## src/rtl/divisor_pkg.sv

```systemverilog
// Shared definitions for the sequential restoring divider: default width,
// FSM state encoding and counter sizing.
package divisor_pkg;

   localparam int unsigned LARGURA_PADRAO = 16;

   typedef enum logic [1:0] {
      IDLE = 2'd0,
      CALC = 2'd1,
      FIM  = 2'd2
   } estado_t;

   function automatic int unsigned largura_contador(input int unsigned largura);
      return (largura > 1) ? $clog2(largura) : 1;
   endfunction

endpackage

```

## src/rtl/subtrator.sv

```systemverilog
// Two's-complement subtractor in the Adder style: Diferenca = A + ~B + 1,
// with the MSB exposed as the sign of the result.
module subtrator #(
   parameter int unsigned LARGURA = 17
) (
   input  logic [LARGURA-1:0] A,
   input  logic [LARGURA-1:0] B,
   output logic [LARGURA-1:0] Diferenca,
   output logic               Sinal
);

   always_comb begin
      Diferenca = A + ~B + LARGURA'(1);
      Sinal     = Diferenca[LARGURA-1];
   end

endmodule

```

## src/rtl/divisor_sequencial.sv

```systemverilog
// Unsigned restoring divider, one quotient bit per clock, Start/Done handshake.
// Divide-by-zero skips CALC and returns all-ones quotient, dividend remainder.
module divisor_sequencial
   import divisor_pkg::*;
#(
   parameter int unsigned LARGURA = LARGURA_PADRAO
) (
   input  logic               Clk,
   input  logic               Reset,
   input  logic               Start,
   input  logic [LARGURA-1:0] Dividendo,
   input  logic [LARGURA-1:0] Divisor,
   output logic [LARGURA-1:0] Quociente,
   output logic [LARGURA-1:0] Resto,
   output logic               Busy,
   output logic               Done,
   output logic               DivZero
);

   localparam int unsigned CW = largura_contador(LARGURA);

   estado_t            estado, estado_prox;
   logic [LARGURA:0]   r, r_shift, r_prox, diferenca;
   logic [LARGURA-1:0] q, q_prox, divisor_reg;
   logic [CW-1:0]      contador;
   logic               sinal;

   subtrator #(.LARGURA(LARGURA + 1)) u_subtrator (
      .A         (r_shift),
      .B         ({1'b0, divisor_reg}),
      .Diferenca (diferenca),
      .Sinal     (sinal)
   );

   // r's MSB is always 0 after a restore step, so it falls off the shift.
   always_comb begin
      r_shift = (LARGURA + 1)'({r, q[LARGURA-1]});
      r_prox  = sinal ? r_shift : diferenca;
      q_prox  = {q[LARGURA-2:0], ~sinal};
   end

   always_ff @(posedge Clk or posedge Reset) begin
      if (Reset) estado <= IDLE;
      else       estado <= estado_prox;
   end

   always_comb begin
      estado_prox = estado;
      Busy        = 1'b0;
      Done        = 1'b0;
      case (estado)
         IDLE: begin
            if (Start) estado_prox = (Divisor == '0) ? FIM : CALC;
         end
         CALC: begin
            Busy = 1'b1;
            if (contador == '0) estado_prox = FIM;
         end
         FIM: begin
            Busy        = 1'b1;
            Done        = 1'b1;
            estado_prox = IDLE;
         end
         default: estado_prox = IDLE;
      endcase
   end

   always_ff @(posedge Clk or posedge Reset) begin
      if (Reset) begin
         r           <= '0;
         q           <= '0;
         divisor_reg <= '0;
         contador    <= '0;
         Quociente   <= '0;
         Resto       <= '0;
         DivZero     <= 1'b0;
      end else begin
         case (estado)
            IDLE: begin
               if (Start) begin
                  if (Divisor != '0) begin
                     divisor_reg <= Divisor;
                     r           <= '0;
                     q           <= Dividendo;
                     contador    <= CW'(LARGURA - 1);
                     DivZero     <= 1'b0;
                  end else begin
                     Quociente <= '1;
                     Resto     <= Dividendo;
                     DivZero   <= 1'b1;
                  end
               end
            end
            CALC: begin
               r        <= r_prox;
               q        <= q_prox;
               contador <= contador - CW'(1);
               if (contador == '0) begin
                  Quociente <= q_prox;
                  Resto     <= r_prox[LARGURA-1:0];
               end
            end
            default: ;
         endcase
      end
   end

endmodule

```

## config.mk

```make
export PLATFORM = ihp-sg13g2
export DESIGN_NAME = divisor_sequencial
export DESIGN_NICKNAME = d
export VERILOG_FILES = /design/src/rtl/divisor_pkg.sv /design/src/rtl/subtrator.sv /design/src/rtl/divisor_sequencial.sv
export SDC_FILE = /design/constraint.sdc
export NUM_CORES = 1
export LEC_CHECK = 0
export ABC_AREA = 0
export BUFFER_PORTS_ARGS = -buffer_cell sg13g2_buf_2
export CORE_AREA = 20 20 150 153
export CTS_BUF_LIST = sg13g2_buf_2 sg13g2_buf_4 sg13g2_buf_8
export CTS_CLUSTER_DIAMETER = 100
export DETAILED_ROUTE_END_ITERATION = 10
export DIE_AREA = 0 0 170 173
export GPL_ROUTABILITY_DRIVEN = 0
export PLACE_DENSITY = 0.82
export SLEW_MARGIN = 10
export SYNTH_ARGS = -nofsm -noshare
export SYNTH_HDL_FRONTEND = slang
export SYNTH_SLANG_ARGS = --single-unit
```

## constraint.sdc

```tcl
create_clock -name Clk -period 3.9 [get_ports Clk]
set_input_delay 0.585 -clock Clk [delete_from_list [all_inputs] [get_ports Clk]]
set_output_delay 0.585 -clock Clk [all_outputs]
set_load 0.1 [all_outputs]
```

## ihp-sg13g2_excerpts/config.mk

```make
# Some lines of ihp-sg13g2/config.mk
# A value set with ?= is a default, which the design's own settings replace.
export DONT_USE_CELLS += \
sg13g2_lgcp_1 \
sg13g2_sighold \
sg13g2_slgcp_1 \
sg13g2_dfrbp_2
export CORE_MARGIN ?= 17.5
export PLACE_DENSITY ?= 0.65
export MIN_ROUTING_LAYER    ?= Metal2
export MAX_ROUTING_LAYER    ?= Metal5
```

## ihp-sg13g2_excerpts/tech.lef

```lef
# Some lines of ihp-sg13g2/lef/sg13g2_tech.lef
LAYER Metal2
  TYPE ROUTING ;
  DIRECTION VERTICAL ;
  PITCH 0.48 ;
  WIDTH 0.20 ;
END Metal2
LAYER Metal3
  TYPE ROUTING ;
  DIRECTION HORIZONTAL ;
  PITCH 0.42 ;
  WIDTH 0.20 ;
END Metal3
LAYER Metal4
  TYPE ROUTING ;
  DIRECTION VERTICAL ;
  PITCH 0.48 ;
  WIDTH 0.20 ;
END Metal4
LAYER Metal5
  TYPE ROUTING ;
  DIRECTION HORIZONTAL ;
  PITCH 0.42 ;
  WIDTH 0.20 ;
END Metal5
# Some lines of ihp-sg13g2/lef/sg13g2_stdcell.lef
SITE CoreSite
  CLASS CORE ;
  SIZE 0.48 BY 3.78 ;
END CoreSite
```

## ihp-sg13g2_excerpts/setRC.tcl

```tcl
# Some lines of ihp-sg13g2/setRC.tcl
# Resistance in kohm and capacitance in pF, per um of wire. Final timing uses extracted values instead.
set_layer_rc -layer Metal2 -resistance 2.53519E-03 -capacitance 1.69121E-04
set_layer_rc -layer Metal3 -resistance 1.54329E-03 -capacitance 1.82832E-04
set_layer_rc -layer Metal4 -resistance 6.31424E-04 -capacitance 1.66454E-04
set_layer_rc -layer Metal5 -resistance 6.84051E-04 -capacitance 8.57431E-05
set_wire_rc -signal -resistance 2.07259E-03 -capacitance 1.73072E-04
set_wire_rc -clock -resistance 2.48603E-03 -capacitance 1.44812E-04
```

## ihp-sg13g2_excerpts/cells.lib

```liberty
/* Excerpt of the cell library that the flow read, with its values unchanged. Cells: for some kinds
   of gate, the type with the most instances after synthesis of the first run. Some cells of the
   worst setup path after synthesis of the first run are included. Delay tables are given for some
   arcs of that path, cut to the rows and columns near its slews and loads. The other tables are
   samples, cut to their first index points. Other cells, attributes and tables are omitted. */
/* ihp-sg13g2/lib/sg13g2_stdcell_typ_1p20V_25C.lib */
library (sg13g2_stdcell_typ_1p20V_25C) {
  delay_model : table_lookup;
  capacitive_load_unit (1,pf);
  leakage_power_unit : "1pW";
  time_unit : "1ns";
  voltage_unit : "1V";
  nom_temperature : 25;
  nom_voltage : 1.2;
  operating_conditions (sg13g2_stdcell_typ_1p20V_25C) {
    process : 1;
    temperature : 25;
    voltage : 1.2;
  }
  lu_table_template (TIMING_DELAY_7x7ds1) {
    variable_1 : input_net_transition;
    variable_2 : total_output_net_capacitance;
  }
  power_lut_template (passive_POWER_7x1ds1) {
    variable_1 : input_transition_time;
  }
  cell (sg13g2_buf_1) {
    area : 7.2576;
    cell_leakage_power : 110.317;
    pin (X) {
      direction : "output";
      function : "A";
      timing () {
        related_pin : "A";
        timing_sense : positive_unate;
        timing_type : combinational;
        cell_fall (TIMING_DELAY_7x7ds1) {
          index_1 ("0.0186, 0.0966");
          index_2 ("0.001, 0.0234, 0.039");
          values ( \
            "0.0526983, 0.107891, 0.142774", \
            "0.0854813, 0.142136, 0.177085" \
          );
        }
      }
    }
    pin (A) {
      direction : "input";
      capacitance : 0.00226339;
    }
  }
  cell (sg13g2_dfrbpq_1) {
    area : 48.9888;
    cell_leakage_power : 510.516;
    pin (Q) {
      direction : "output";
      function : "IQ";
      timing () {
        related_pin : "CLK";
        timing_sense : non_unate;
        timing_type : rising_edge;
        cell_fall (TIMING_DELAY_7x7ds1) {
          index_1 ("0.0186, 0.0966");
          index_2 ("0.001, 0.0234");
          values ( \
            "0.154285, 0.209118", \
            "0.191894, 0.246853" \
          );
        }
      }
    }
    pin (CLK) {
      direction : "input";
      capacitance : 0.00276968;
      internal_power () {
        rise_power (passive_POWER_7x1ds1) {
          index_1 ("0.0186, 0.0966");
          values ( \
            "0.0110468, 0.0106605" \
          );
        }
      }
    }
    pin (D) {
      direction : "input";
      capacitance : 0.00141962;
    }
    pin (RESET_B) {
      direction : "input";
      capacitance : 0.00508666;
    }
    ff (IQ,IQN) {
      clear : "RESET_B'";
      clocked_on : "CLK";
      next_state : "D";
    }
  }
  cell (sg13g2_nand2_1) {
    area : 7.2576;
    cell_leakage_power : 81.2456;
    pin (Y) {
      direction : "output";
      function : "!(A*B)";
    }
    pin (A) {
      direction : "input";
      capacitance : 0.00288593;
    }
    pin (B) {
      direction : "input";
      capacitance : 0.00297812;
    }
  }
  cell (sg13g2_nor2b_1) {
    area : 9.072;
    cell_leakage_power : 130.258;
    pin (Y) {
      direction : "output";
      function : "!(A+!B_N)";
      timing () {
        related_pin : "A";
        timing_sense : negative_unate;
        timing_type : combinational;
        cell_rise (TIMING_DELAY_7x7ds1) {
          index_1 ("0.0186, 0.0966");
          index_2 ("0.0648, 0.108, 0.18");
          values ( \
            "0.406608, 0.655046, 1.06863", \
            "0.442558, 0.691437, 1.1055" \
          );
        }
      }
    }
    pin (A) {
      direction : "input";
      capacitance : 0.00292348;
    }
    pin (B_N) {
      direction : "input";
      capacitance : 0.00226593;
    }
  }
  cell (sg13g2_o21ai_1) {
    area : 9.072;
    cell_leakage_power : 126.64;
    pin (Y) {
      direction : "output";
      function : "!((A1+A2)*B1)";
    }
    pin (A1) {
      direction : "input";
      capacitance : 0.00337155;
    }
    pin (A2) {
      direction : "input";
      capacitance : 0.0033406;
    }
    pin (B1) {
      direction : "input";
      capacitance : 0.00320963;
    }
  }
  cell (sg13g2_or2_1) {
    area : 9.072;
    pin (X) {
      direction : "output";
      function : "(A+B)";
      timing () {
        related_pin : "B";
        timing_sense : positive_unate;
        timing_type : combinational;
        cell_rise (TIMING_DELAY_7x7ds1) {
          index_1 ("0.6408, 1.263, 2.5074");
          index_2 ("0.039, 0.0648, 0.108");
          values ( \
            "0.299015, 0.369789, 0.488455", \
            "0.363674, 0.434384, 0.553135", \
            "0.452266, 0.524548, 0.644337" \
          );
        }
      }
    }
    pin (A) {
      direction : "input";
      capacitance : 0.00246875;
    }
    pin (B) {
      direction : "input";
      capacitance : 0.00229712;
    }
  }
}
```

# Yosys cells after proc, flatten, opt, wreduce, memory -nomap -nowiden
# Index checks and enable logic that the tools add are counted.
# W data, S select, Z words.
[totals]
reg_bits = 87
inputBits = 35
word_cells = 55
output_inout_bits = 35
[classes]
bitwise_logic = 2
muxes = 25
n_reduce_logical = 11
addsub = 3
n_eq_ne = 6
[ops]
columns = ["operator", "n"]
rows = [
  ["$mux W16", 11],
  ["$pmux W16 S2", 4],
  ["$add A17 B1 Y17 const B", 1],
  ["$add A17 B17 Y17", 1],
  ["$not A16 Y17", 1],
  ["$logic_not A16 Y1", 1],
  ["$reduce_bool A16 Y1", 1],
  ["$mux W4", 2],
  ["$ne A2 B2 Y1 const B", 4],
  ["$pmux W4 S2", 1],
  ["$mux W2", 3],
  ["$reduce_and A3 Y1", 2],
  ["$logic_not A4 Y1", 1],
  ["$pmux W2 S2", 1],
  ["$reduce_and A2 Y1", 2],
  ["$reduce_and A4 Y1", 1],
  ["$sub A4 B1 Y4 const B", 1],
  ["$mux W1", 3],
  ["$eq A2 B1 Y1 const B", 1],
  ["$eq A2 B2 Y1 const B", 1],
  ["$logic_not A2 Y1", 1],
  ["$reduce_bool A2 Y1", 1],
  ["$reduce_or A2 Y1", 1],
  ["$not A1 Y1", 1],
]

# Logic depth before layout (Yosys ltp)
# Gate-level depths: netlist of the first run.
[logic_depth]
depth_word = 6
ltp_mapped = 15
ltp_nobuf = 10

# By module
# A second synthesis of the first run with hierarchy kept.
[hier_totals]
hier_cells = 513
area_unflattened_um2 = 8804.6
[by_module_without_submodules]
columns = ["mod", "seq_area_each_um2", "cells_per_inst", "instances", "area_each_um2"]
rows = [
  ["divisor_sequencial", 4262.0, 384, 1, 7449.3],
  ["subtrator", 0.0, 129, 1, 1355.3],
]

# Least setup slack after synthesis of the first run
# No wires, ideal clock.
[synth_timing]
path_kind = "register -> output"
start = "reg estado[0]"
end = "out Busy"
stages_incl_launch_ff = 5
required_ps = 3315
path_buffers = 2
setup_slack_ps = 1811
arrival_time_ps = 1504
cell_sequence = "dfrbpq_1 buf_1 buf_1 nor2b_1 or2_1"
[synth_via]
elab_chain_cells = 3
elab_cells_between_ends = 4
cone_classes = "eq/ne (2); mux (1); reduce/logical (1)"
[synth_lines]
columns = ["item", "line", "text"]
rows = [
  ["from (decl)", "divisor_sequencial.sv:22", "estado_t estado, estado_prox;"],
  ["from (signal assigned)", "divisor_sequencial.sv:44", "else estado <= estado_prox;"],
  ["$eq A2 B1 Y1 / $eq A2 B2 Y1 (equally long branches)", "divisor_sequencial.sv:51", "case (estado)"],
  ["$reduce_or A2 Y1 (no line) (*)", "--", ""],
  ["$mux W1 (*)", "divisor_sequencial.sv:51", ""],
  ["to (decl)", "divisor_sequencial.sv:15", "output logic Busy,"],
]
# Every way passes the cells marked *; elsewhere a longest branch is shown, timed or not.

# Final worst setup path of the first run
[layout_timing]
start = "reg divisor_reg[0]"
end = "reg r[1]"
[layout_via]
elab_chain_cells = 5
[layout_lines]
columns = ["item", "line", "text"]
rows = [
  ["from (decl)", "divisor_sequencial.sv:24", "logic [LARGURA-1:0] q, q_prox, divisor_reg;"],
  ["from (signal assigned)", "divisor_sequencial.sv:82", "divisor_reg <= Divisor;"],
  ["$not A16 Y17", "subtrator.sv:13", "Diferenca = A + ~B + LARGURA'(1);"],
  ["$add A17 B17 Y17", "subtrator.sv:13", ""],
  ["$add A17 B1 Y17", "subtrator.sv:13", ""],
  ["$mux W16", "divisor_sequencial.sv:38", "r_prox = sinal ? r_shift : diferenca;"],
  ["$pmux W16 S2", "divisor_sequencial.sv:78", "case (estado)"],
  ["to (signal assigned)", "divisor_sequencial.sv:95", "r <= r_prox;"],
  ["to (decl)", "divisor_sequencial.sv:23", "logic [LARGURA:0] r, r_shift, r_prox, diferenca;"],
]
# Every way passes these cells.
# A chain may end at the register's enable or synchronous reset.

# Use of the excerpt's cells after synthesis of the first run
[synth_cells_by_type]
columns = ["cell_type", "n", "area_um2"]
rows = [
  ["dfrbpq_1", 87, 4262.0],
  ["nand2_1", 86, 624.2],
  ["o21ai_1", 54, 489.9],
  ["buf_1", 35, 254.0],
  ["nor2b_1", 32, 290.3],
  ["or2_1", 23, 208.7],
  ["other types (34)", 345, 3821.0],
  ["all cells", 662, 9950.0],
]

# Slew, load and delay along the worst setup path after synthesis of the first run
# No wires, ideal clock.
[synth_launch]
path_kind = "register -> output"
launch_clock_arrival_ns = 0.0000
[synth_arcs]
columns = ["cell_type", "arc", "edge_in_out", "in_slew_ns", "fanout", "output_load_pF", "cell_delay_ns", "out_arrival_ns"]
rows = [
  ["dfrbpq_1", "CLK -> Q", "rise -> fall", 0.0000, 1, 0.0022, 0.1483, 0.1483],
  ["buf_1", "A -> X", "fall -> fall", 0.0180, 6, 0.0166, 0.0908, 0.2392],
  ["buf_1", "A -> X", "fall -> fall", 0.0598, 10, 0.0236, 0.1264, 0.3656],
  ["nor2b_1", "A -> Y", "fall -> rise", 0.0806, 2, 0.1024, 0.6514, 1.0170],
  ["or2_1", "B -> X", "rise -> rise", 0.8422, 1, 0.1000, 0.4874, 1.5044],
]
[synth_path_end]
arrival_time_ns = 1.5044
required_ns = 3.3150
setup_slack_ns = 1.8106

==> metrics.md, run 1 <==
| Metric | Value |
|---|---|
| Clock buffer depth | 2 |
| Critical path arrival | about 2.8 ns |
| Ys flop type | dfrbpq_1 |
| Final wirelength | 20.0 mm |
| CP Cell Sequence | nor2b_2, a221oi_1, o21ai_1, a21o_1, a21o_1, a221oi_1, nor2_1, nand4_1, buf_1, buf_1, buf_1, a21o_1, nand3_1 |
| R2R setup slack | 1.28 ns |
| Worst Path Buf+Inv | 3 |
| Area growth syn-to-layout | 9.19% |
| Antenna Cells | 0 |
| Critical path's slowest cell | nand4_1 |
| # rows | 34 |
| Share of layout cells above drive strength 1 | 12.4% |
| Initial core utilization | approximately three fifths |
| Switching pwr | between 2000 and 2500 uW |
| Unrepaired setup endpoints after global routing | no |
| Reg2reg end | r[1]$_DFFE_PP0P_ |
| Max-Cap Viols | 0 |
| CTS tree | done |
| Status | complete, but fails checks |
| Net Sw Frac | 42.2% |
| Top delay family on crit path | compound AO/OA/AOI/OAI gates |
| Finished Cell Area | 10900 um^2 |
| Gr usage total | under 10% |
| Max-slew violation count | 0 |
| CP required | approximately 4.1 ns |
| Mapped Nets | between 600 and 700 |
| Post-cts sizing count | 0 |
| Core area | ~17000 um^2 |
| Internal power | a little under 3000 uW |
| Cell area after synthesis | between 9000 and 10000 um^2 |
| Crit path launch type | register |
| Worst-Margin Slew | roughly 0.46 ns |
| Worst-Skew Late Latency | roughly 0.34 ns |
| # fillers | approximately 860 |
| IO buf count | 69 |
| Via count of the first global-routing pass | 5108 |
| Routed vias | 5202 |
| Setup crit start | divisor_reg[0]$_DFFE_PP0P_ |
| Routed WL per cell | 25.9 um |
| Ports | 70 |
| Crit path kind | register to register |
| Count of final setup violators | 0 |
| Leak pwr | between 0.4 and 0.5 uW |
| Peak supply drop | approximately 7.6 mV |
| CP max FO | 8 |
| Cell depth of the worst setup path | 13 |
| Seq/Total Area, Yosys | a little over two fifths |
| HPWL after DPL | around 16 mm |
| Fin crit period | between 2 and 3 ns |
| Drt initial violations | between 400 and 500 |
| Reg clk slew, reported paths | ~0.04 ns |
| CTS hold repair buffers | 0 |
| Max frequency | between 300 and 400 MHz |
| Flop pwr share | between 40% and 50% |
| Fin crit share | about two thirds |
| Largest family of logic cells by synthesized area | simple AND/OR/NAND/NOR gates |
| Violated checks | max-fanout violations |
| Worst setup path endpoint | r[1]$_DFFE_PP0P_ |
| Die footprint | ~30000 um^2 |
| Worst hold path class | register to register |
| Tapcells | 0 |
| Sequential Area | 4260 um^2 |
| Total Nets Final | 800 |
| Number of remaining DRC errors | 0 |
| Simple logic cell fraction of the synthesized area | 30.3% |
| Post-CTS setup buffer count | 0 |
| Clk pwr share | about 11% |
| Synth Instances | roughly 660 |
| CP peak stage delay | approximately 0.4 ns |
| Die H | ~170 um |
| Total CTS buffers | 17 |
| Clock skew | ~0.0095 ns |
| Worst r2r path cells | 13 |
| Multi-input logic area | slightly below 5000 um^2 |
| Distinct cells, synth | 40 |
| Max-fanout violation count | 1 |
| Router iterations before antenna repair | 5 |
| TritonCTS Sinks | 87 |
| Xor and xnor area share after synthesis | roughly 2.6% |
| Mux cell area share after synthesis | under 10% |
| H-tree depth | 4 |
| Synth Register Bits | 87 |
| Synthesis warning total | 1 |
| Die width | around 170 um |
| Largest net degree at the start of global routing | 17 |
| Placed cell areas | 10400 um^2 |
| First-pass GRT wire length | approximately 32 mm |
| Grt total ovfl | 0 |
| Power Density | approximately 460 nW/um^2 |
| Initial antenna violation count | 0 |
| Final Hold Viols | 0 |
| Max-slew headroom | between 80% and 90% |
| Combinational share of power | between 40% and 50% |
| Setup TNS Final | 0 ns |
| Compound-Gate Fraction of Synth Area | between 10% and 20% |
| Synthesized area per cell | 15.0 um^2 |
| Reg2reg start | divisor_reg[0]$_DFFE_PP0P_ |
| Clock root buffer | buf_4 |
| Crit. End Element | register |
| Antenna viol nets, final | 0 |
| Vias per inst | approximately 6.7 |
[cells by family after synthesis]
group           after synthesis
simple gates                341
compound gates              129
flops                        87
buf+inv                      70
xor+xnor                     18
mux                          17
[cell type report]
cell class,instances,area share [%]
Clock inverter,9,0.451
Clock buffer,17,3.61
Sequential cell,87,39.2
Inverter,16,0.935
Multi-Input combinational cell,505,45.4
Timing Repair Buffer,138,10.4
[power groups by stage]
stage | clock network (uW) | logic (uW) | registers [uW]
after floorplan | 0 | 1780 | 2460
after global placement | 0 | 2350 | 2020
after detailed placement | 0 | 2420 | 2040
after CTS | 563 | 2440 | 2030
after global routing | 599 | 2660 | 2070
final | 556 | 2450 | 2030
[synthesized netlist by cell type, types with 2 or more instances]
library cell / number / share of area (%)
xor2_1: 2 / 0.29
a21oi_1: 30 / 2.7
nor2b_1: 32 / 2.9
mux2_1: 16 / 2.9
nand4_1: 26 / 2.8
o21ai_1: 54 / 4.9
and2_1: 21 / 1.9
inv_1: 14 / 0.77
a221oi_1: 10 / 1.5
nand3_1: 72 / 6.6
dfrbpq_1: 87 / 43
nand2_1: 86 / 6.3
buf_2: 5 / 0.46
nor2_1: 30 / 2.2
nand2b_1: 17 / 1.5
a22oi_1: 4 / 0.44
xnor2_1: 16 / 2.3
nor3_1: 11 / 1.0
buf_16: 4 / 1.8
buf_8: 3 / 0.71
nand3b_1: 5 / 0.64
buf_1: 35 / 2.6
a21o_1: 30 / 3.8
buf_4: 6 / 0.88
nor4_1: 9 / 0.98
or2_1: 23 / 2.1
[metal layers]
layer / GRT usage (%) / vias up / wire (um)
Metal2: 25.3 / 2421 / 11100
Metal1: - / 2579 / -
Metal3: 13.0 / 194 / 7850
Metal5: 0 / - / 30
Metal4: 0.152 / 8 / 1020
[worst min path at each step]
stage	startpoint	cells after the start	end	slack (ns)
floorplan	contador[2]$_DFFE_PP0P_	1	contador[2]$_DFFE_PP0P_	0.26
global placement	Quociente[15]$_DFFE_PP0P_	2	Quociente[15]$_DFFE_PP0P_	0.27
detailed placement	Quociente[6]$_DFFE_PP0P_	2	Quociente[6]$_DFFE_PP0P_	0.28
CTS	Quociente[6]$_DFFE_PP0P_	2	Quociente[6]$_DFFE_PP0P_	0.29
global route	Quociente[6]$_DFFE_PP0P_	2	Quociente[6]$_DFFE_PP0P_	0.30
finish	Quociente[13]$_DFFE_PP0P_	2	Quociente[13]$_DFFE_PP0P_	0.28
[through the flow]
stage                     std cells  power, uW  util [%]  hold slack, ns  setup WS (ns)
after detailed placement        746       4470      62.6           0.277           1.34
after global routing            772       5330      65.2           0.299           1.12
after floorplan                 662       4240         -           0.263           1.60
after global placement          746       4370      62.6           0.271           1.41
final                           772       5040      65.2           0.283           1.28
after CTS                       772       5040      65.2           0.286           1.32
[worst min-delay path, cell delays in order, from the launching register on]
cell	delay [ns]
dfrbpq_1	0.18
nand2_1	0.03
o21ai_1	0.04
[cell usage in the layout, fill, tap and decap left out, drive strengths merged, types with 26 or more instances in the layout]
cell type  instances
nand2             86
a21oi             31
nor2              31
o21ai             54
a21o              30
buf              155
nand4             26
dfrbpq            87
nand3             72
nor2b             33
Power figures use the tool's default switching activity.
==> run 2, diff against run 1 <==
--- a/config.mk
+++ b/config.mk
@@ -5,15 +5,15 @@
 export SDC_FILE = /design/constraint.sdc
 export NUM_CORES = 1
 export LEC_CHECK = 0
-export ABC_AREA = 0
+export ABC_AREA = 1
 export BUFFER_PORTS_ARGS = -buffer_cell sg13g2_buf_2
-export CORE_AREA = 20 20 150 153
+export CORE_AREA = 20 20 146 149
 export CTS_BUF_LIST = sg13g2_buf_2 sg13g2_buf_4 sg13g2_buf_8
 export CTS_CLUSTER_DIAMETER = 100
 export DETAILED_ROUTE_END_ITERATION = 10
-export DIE_AREA = 0 0 170 173
+export DIE_AREA = 0 0 166 169
 export GPL_ROUTABILITY_DRIVEN = 0
-export PLACE_DENSITY = 0.82
+export PLACE_DENSITY = 0.79
 export SLEW_MARGIN = 10
 export SYNTH_ARGS = -nofsm -noshare
 export SYNTH_HDL_FRONTEND = slang
==> constraint.sdc (replaced) <==
create_clock -name Clk -period 2.2 [get_ports Clk]
set_input_delay 0.33 -clock Clk [delete_from_list [all_inputs] [get_ports Clk]]
set_output_delay 0.33 -clock Clk [all_outputs]
set_load 0.1 [all_outputs]
==> run 2 against run 1 <==
  * The flow finishes with violations (max-fanout violations, negative setup slack)
  * Register-to-register slack got worse by 1.3 ns
  * Critical path depth rose by 13
  * Via count decreased by 17%
  * Non-clock buffer count rose by 30
  * Sequential share of layout area up 3.3 points
  * Total power up 80%
  * Clock power increased by 76%
  * Design area fell by 7.6%
  * Fmax is 17% higher
  * Synthesized cell count down 18%
  * Combinational power rose by 83%
  * Die area shrank 4.6%
  * Largest power group unchanged
==> metrics.md, run 2 <==
| Metric | Value |
|---|---|
| Status | complete, but fails checks |
| Violated checks | max-fanout violations, negative setup slack |
| Most frequent cell after synthesis | dfrbpq_1 |
| Max-slew headroom | 82.7% (+1.2 points) |
| Count of final setup violators | 10 (+10) |
| Final wirelength | 17.9 mm (-11%) |
| Metal4 Track Usage GR | 0.489% (+0.34 points) |
| Critical path arrival | 2.47 ns (-0.37 ns) |
| Max frequency | 445 MHz (+17%) |
| Synth Register Bits | 87 (unchanged) |
| Initial core utilization | 52.8% (-7.0 points) |
| GR Util Metal3 | 12.7% (-0.32 points) |
| Synthesized area per cell | 15.3 um^2 (+2.0%) |
| Unrepaired setup endpoints after global routing | yes |
| Vias per inst | 6.14 (-8.9%) |
| Gr usage total | 8.63% (-0.66 points) |
| Via count of the first global-routing pass | 4260 (-17%) |
| Post-synth top area cell | dfrbpq_1 |
| Fin crit period | 2.24 ns (-0.378 ns) |
| Routed vias | 4316 (-17%) |
| Clock root buffer | buf_4 |
| # rows | 33 (-2.9%) |
| Max-fanout violation count | 1 (unchanged) |
| Grt total ovfl | 0 (unchanged) |
| Max-Cap Viols | 0 (unchanged) |
| Critical path's slowest cell | dfrbpq_2 |
| Reg clk slew, reported paths | 0.04 ns (about the same) |
| Crit path launch type | register |
| Worst hold path class | primary input to register |
| Synth top cells by count | 87 x dfrbpq_1, 78 x nand2_1, 48 x nor2_1 |
| Commonest non-fill, non-tap cells in the layout | 87 x buf_1, 84 x dfrbpq_1, 72 x buf_2 |
| Mapped Nets | 575 (-18%) |
| Routed WL per cell | 25.5 um (-1.9%) |
| TritonCTS Sinks | 87 (unchanged) |
| Setup TNS Final | -0.199 ns (-0.199 ns) |
| CP max FO | 8 (unchanged) |
| Die H | 169 um (-2.3%) |
| Pre-CTS WS | -0.0288 ns (-1.37 ns) |
| CP required | 2.42 ns (-1.69 ns) |
| Total Nets Final | 731 (-8.6%) |
| Min Hold Slack | 0.163 ns (-0.120 ns) |
| Top post-synthesis cells by area | dfrbpq_1 51%, nand2_1 6.8%, o21ai_1 5.0%, nand3_1 4.3%, nor2_1 4.2% |
| # fillers | 798 (-7.1%) |
| Clock skew | 0.00328 ns (-0.00621 ns) |
| CTS tree | done |
| Antenna Cells | 0 (unchanged) |
| Initial antenna violation count | 0 (unchanged) |
| Antenna viol nets, final | 0 (unchanged) |
| Fin crit share | 102% (+35 points) |
| Share of layout cells above drive strength 1 | 22.5% (+10 points) |
| Most frequent CP cell | nand2_2 |
| Number of remaining DRC errors | 0 (unchanged) |
| Die footprint | 28100 um^2 (-4.6%) |
| Setup ws final | -0.0448 ns (-1.32 ns) |
| Metal2 Resource Use GR | 22.7% (-2.7 points) |
| Peak supply drop | 15.0 mV (+98%) |
| Leak pwr | 0.418 uW (-0.96%) |
| Cell area after synthesis | 8280 um^2 (-17%) |
| Most common cell after layout, fill and taps aside | buf_1 |
| Die width | 166 um (-2.4%) |
| Overall power | 9050 uW (+80%) |
| Area growth syn-to-layout | 21.3% |
| Drt initial violations | 308 (-27%) |
| Synth Instances | 540 (-18%) |
| Largest net degree at the start of global routing | 17 (unchanged) |
| Distinct cells, synth | 26 (-35%) |
| Power Density | 902 nW/um^2 (+94%) |
| Ports | 70 (unchanged) |
| Crit. End Element | register |
| Seq/Total Area, Yosys | 51.5% (+8.7 points) |
| Worst-Skew Late Latency | 0.34 ns (about the same) |
| Router iterations before antenna repair | 5 (unchanged) |
| Max-slew violation count | 0 (unchanged) |
| H-tree depth | 4 (unchanged) |
| Busiest grt layer | Metal2 |
| Worst-Margin Slew | 0.434 ns (-0.0303 ns) |
| Tapcells | 0 (unchanged) |
| Core area | 15700 um^2 (-5.8%) |
| Final Hold Viols | 0 (unchanged) |
| HPWL after DPL | 13.4 mm (-15%) |
| CTS hold repair buffers | 0 (unchanged) |
| Share of the synthesized area in the top cell type | 51.5% (+8.7 points) |
| IO buf count | 69 (unchanged) |
| Clock buffer depth | 2 (unchanged) |
| Fin util | 64.0% (-1.2 points) |
| CP peak stage delay | 0.19 ns (-0.21 ns) |
| First-pass GRT wire length | 27.9 mm (-13%) |
| Synthesis warning total | 1 (unchanged) |
| Total CTS buffers | 17 (unchanged) |
| Crit path kind | register to register |
| Ys flop type | dfrbpq_1 |
[run 2: changes by cell type in the layout (fill, tap and decap cells not counted), moves of 18 or more]
cell     before  now
nand2_2       0   35
nand3_1      72   39
inv_1        23   51
nand2_1      86   62
or2_1        23    0
and2_1       21    1
buf_1        69   87
[run 2: logic make-up (layout without fill, tap and decap cells)]
logic type,count (synthesis),in the layout,synth area share [%]
compound gates,111,111,13.4
buf+inv,76,239,5.92
flops,87,87,51.5
xor+xnor,17,17,2.98
mux,4,4,0.877
simple gates,245,245,25.3
[run 2: worst paths after layout]
path | start | cells after the start | slack, ns | endpoint
worst max-delay path | divisor_reg[2]$_DFFE_PP0P_ | 26 | -0.04 | Resto[5]$_DFFE_PP0P_
worst min-delay path | Divisor[15] | 3 | 0.16 | divisor_reg[15]$_DFFE_PP0P_
worst max register to register | divisor_reg[2]$_DFFE_PP0P_ | 26 | -0.04 | Resto[5]$_DFFE_PP0P_
worst min register to register | Quociente[14]$_DFFE_PP0P_ | 2 | 0.30 | Quociente[14]$_DFFE_PP0P_
max in group asynchronous | Reset | 4 | 1.30 | contador[3]$_DFFE_PP0P_
min in group asynchronous | Reset | 2 | 0.35 | q[7]$_DFFE_PP0P_
[run 2: repair_timing]
action / in CTS / in global routing
resized for setup: 6 / 26
endpoints found under the setup margin: 13 / 34
setup buffers: 27 / 19
pin swaps: 3 / 15
[run 2: routing by layer]
layer,vias to the layer above,share of wire (%),routed length [um]
Metal3,185,42,7470
Metal4,2,6.3,1130
Metal5,-,0.095,17
Metal1,2164,-,-
Metal2,1965,52,9270
[run 2: layout make-up]
type | count | area, um^2 | area share [%]
clock buffer | 17 | 392 | 3.90
clock inverter | 9 | 49.0 | 0.488
inverter | 45 | 250 | 2.49
multi-input combinational | 377 | 3600 | 35.9
sequential | 87 | 4270 | 42.5
timing repair buffer | 168 | 1480 | 14.7
[run 2: per-stage QoR]
stage	std cells	instance area [um^2]
after floorplan	540	8280
after global placement	636	9150
after detailed placement	636	9150
after CTS	689	9820
after global routing	703	10000
final	703	10000
[run 2: worst max-delay path, delay by kind of cell (launching register included)]
family | cells | cell delay (ns)
AND/OR/NAND/NOR | 23 | 1.63
buffers and inverters | 2 | 0.20
flip-flops | 1 | 0.19
XOR/XNOR | 1 | 0.10
[run 2: power by group]
group	internal, uW	switching, uW
logic	1640	2850
clock network	561	419
registers	3240	346
total	5440	3610
==> run 3, diff against run 2 <==
--- a/config.mk
+++ b/config.mk
@@ -8,7 +8,7 @@
 export ABC_AREA = 1
 export BUFFER_PORTS_ARGS = -buffer_cell sg13g2_buf_2
 export CORE_AREA = 20 20 146 149
-export CTS_BUF_LIST = sg13g2_buf_2 sg13g2_buf_4 sg13g2_buf_8
+export CTS_BUF_LIST = sg13g2_buf_8
 export CTS_CLUSTER_DIAMETER = 100
 export DETAILED_ROUTE_END_ITERATION = 10
 export DIE_AREA = 0 0 166 169
==> run 3 against run 2 <==
  * The flow still finishes with violations (max-fanout violations, negative setup slack)
  * Non-clock buffer count is 8 higher
  * Flip-flop and latch count stayed put
  * Worst setup slack worse by 0.016 ns
  * Design area is 0.65% higher
  * Critical path depth is 2 lower
  * Sequential power hardly changed
  * Worst hold slack better by 0.11 ns
  * Largest cell class unchanged
  * Largest power group unchanged
==> metrics.md, run 3 (synthesis gave the netlist of run 2 again) <==
| Metric | Value |
|---|---|
| Count of final setup violators | 18 (+8) |
| Initial antenna violation count | 0 (unchanged) |
| # rows | 33 (unchanged) |
| Worst-Margin Slew | 0.423 ns (-0.0105 ns) |
| Crit. End Element | register |
| Grt total ovfl | 0 (unchanged) |
| Status | complete, but fails checks |
| Ports | 70 (unchanged) |
| Fin util | 64.4% (+0.42 points) |
| H-tree depth | 4 (unchanged) |
| Core area | 15700 um^2 (unchanged) |
| Fin crit share | 103% (+0.73 points) |
| Area growth syn-to-layout | 22.1% |
| Min Hold Slack | 0.276 ns (+0.113 ns) |
| Worst-Skew Late Latency | 0.23 ns (-0.11 ns) |
| Via count of the first global-routing pass | 4301 (+0.96%) |
| Busiest grt layer | Metal2 |
| Total CTS buffers | 17 (unchanged) |
| Worst hold path class | primary input to register |
| HPWL after DPL | 13.4 mm (unchanged) |
| Antenna Cells | 0 (unchanged) |
| Routed WL per cell | 25.7 um (+0.88%) |
| Metal4 Track Usage GR | 0.832% (+0.34 points) |
| First-pass GRT wire length | 28.5 mm (+2.3%) |
| Max frequency | 442 MHz (-0.71%) |
| CP peak stage delay | 0.19 ns (about the same) |
| Max-slew violation count | 0 (unchanged) |
| Router iterations before antenna repair | 4 (-1) |
| CP required | 2.30 ns (-0.12 ns) |
| IO buf count | 69 (unchanged) |
| Most frequent CP cell | nand2_2 |
| Metal3 WL | 7.60 mm (+1.8%) |
| Power Density | 907 nW/um^2 (+0.53%) |
| Routed length on Metal2 | 9.51 mm (+2.6%) |
| Max-Cap Viols | 0 (unchanged) |
| CP Cell Sequence | xnor2_1, nor2b_2, nor2b_2, nand2_2, nand3_1, nand2_2, nand3_1, nand2_2, nand3_1, nand2_2, nand3_1, nand2_2, nand2_2, nand2_2, nand3_1, nand2_2, nand2_2, nand2_2, nand2_2, nor2_2, buf_8, nand2_2, nand3_1, nor2b_2 |
| Max-slew headroom | 83.1% (+0.42 points) |
| Final wirelength | 18.3 mm (+2.0%) |
| Wire length on Metal4 | 1.11 mm (-2.1%) |
| Die width | 166 um (unchanged) |
| Unrepaired setup endpoints after global routing | yes |
| Metal2 Resource Use GR | 23.3% (+0.59 points) |
| Leak pwr | 0.417 uW (-0.24%) |
| Largest net degree at the start of global routing | 17 (unchanged) |
| Overall power | 9160 uW (+1.2%) |
| Die footprint | 28100 um^2 (unchanged) |
| Max-fanout violation count | 1 (unchanged) |
| Drt initial violations | 337 (+9.4%) |
| Share of layout cells above drive strength 1 | 22.6% (+0.17 points) |
| Tapcells | 0 (unchanged) |
| Clock skew | 0.00669 ns (+0.00340 ns) |
| Peak supply drop | 15.2 mV (+1.1%) |
| CTS tree | done |
| Clock root buffer | buf_8 |
| Number of remaining DRC errors | 0 (unchanged) |
| Final Hold Viols | 0 (unchanged) |
| Vias per inst | 6.06 (-1.3%) |
| Crit path kind | register to register |
| Clock buffer depth | 2 (unchanged) |
| TritonCTS Sinks | 87 (unchanged) |
| Die H | 169 um (unchanged) |
| Violated checks | max-fanout violations, negative setup slack |
| Worst Path Buf+Inv | 1 (-1) |
| CTS hold repair buffers | 0 (unchanged) |
| Total Nets Final | 739 (+1.1%) |
| Crit path launch type | register |
| Initial core utilization | 52.8% (unchanged) |
| Most common cell after layout, fill and taps aside | buf_1 |
| Commonest non-fill, non-tap cells in the layout | 97 x buf_1, 83 x dfrbpq_1, 72 x buf_2 |
| Antenna viol nets, final | 0 (unchanged) |
| Gr usage total | 8.87% (+0.23 points) |
| Critical path's slowest cell | dfrbpq_2 |
| Routed vias | 4307 (-0.21%) |
| Reg clk slew, reported paths | 0.03 ns (about the same) |
| CP max FO | 8 (unchanged) |
| Top delay family on crit path | simple AND/OR/NAND/NOR gates |
| Critical path arrival | 2.36 ns (-0.11 ns) |
| Setup ws final | -0.0609 ns (-0.0161 ns) |
| GR Util Metal3 | 12.8% (+0.12 points) |
| Fin crit period | 2.26 ns (+0.0161 ns) |
-- run 3: cell count changes in the layout (fill, tap and decap cells not counted), moves of 2 or more --
cell     delta
buf_4       -2
nand2_2     +3
nand2_1     -3
buf_1      +10
-- run 3: cell type report --
cell class,instances,area [um^2]
fillers,789,5580
repair buffers,176,1510
flip-flops and latches,87,4270
clock inverters,9,49.0
clock buffers,17,401
inverters,45,254
multi-input cells,377,3620
-- run 3: worst reg2reg max path, stage delays in order, from the launching register on --
cell      delay [ns]
dfrbpq_2        0.19
xnor2_1         0.11
nor2b_2         0.14
nor2b_2         0.04
nand2_2         0.03
nand3_1         0.10
nand2_2         0.05
nand3_1         0.13
nand2_2         0.06
nand3_1         0.11
nand2_2         0.06
nand3_1         0.11
nand2_2         0.07
nand2_2         0.05
nand2_2         0.04
nand3_1         0.11
nand2_2         0.07
nand2_2         0.08
nand2_2         0.05
nand2_2         0.08
nor2_2          0.12
buf_8           0.13
nand2_2         0.06
nand3_1         0.06
nor2b_2         0.12
-- run 3: path summary, 6_finish.rpt --
kind / start / endpoint / depth (start not counted) / slack, ns
max in group asynchronous: Reset / divisor_reg[14]$_DFFE_PP0P_ / 4 / 1.21
setup / recovery: divisor_reg[2]$_DFFE_PP0P_ / Resto[3]$_DFFE_PP0P_ / 24 / -0.06
hold reg to reg: Quociente[14]$_DFFE_PP0P_ / Quociente[14]$_DFFE_PP0P_ / 2 / 0.30
setup reg to reg: divisor_reg[2]$_DFFE_PP0P_ / Resto[3]$_DFFE_PP0P_ / 24 / -0.06
min in group asynchronous: Reset / q[7]$_DFFE_PP0P_ / 2 / 0.46
hold / removal: Divisor[7] / divisor_reg[7]$_DFFE_PP0P_ / 3 / 0.28
-- run 3: where the power goes --
group	total [uW]	switching, uW	internal [uW]
Combinational	4570	2930	1640
Clock	990	415	575
Sequential	3600	351	3250
Total	9160	3700	5460
-- run 3: stage by stage --
stage | worst slack [ns] | TNS (ns) | area [um^2] | instances
2_1_floorplan | 0.157 | 0 | 8280 | 540
4_1_cts | -0.00197 | -0.00197 | 9920 | 701
5_1_grt | -0.249 | -5.85 | 10100 | 711
3_5_place_dp | -0.0288 | -0.114 | 9150 | 636
6_report | -0.0609 | -0.429 | 10100 | 711
3_3_place_gp | 0.0969 | 0 | 9150 | 636
-- run 3: what timing repair did --
action	4_1_cts	5_1_grt
gates cloned	0	0
pin swaps	5	22
setup buffers	39	18
gates resized for setup	7	29
endpoints found under the setup margin	21	34
-- run 3: routing by layer --
metal / share of wire (%) / vias to the layer above
Metal1: - / 2181
Metal5: 0.18 / -
Metal3: 42 / 159
Metal4: 6.1 / 2
Metal2: 52 / 1965
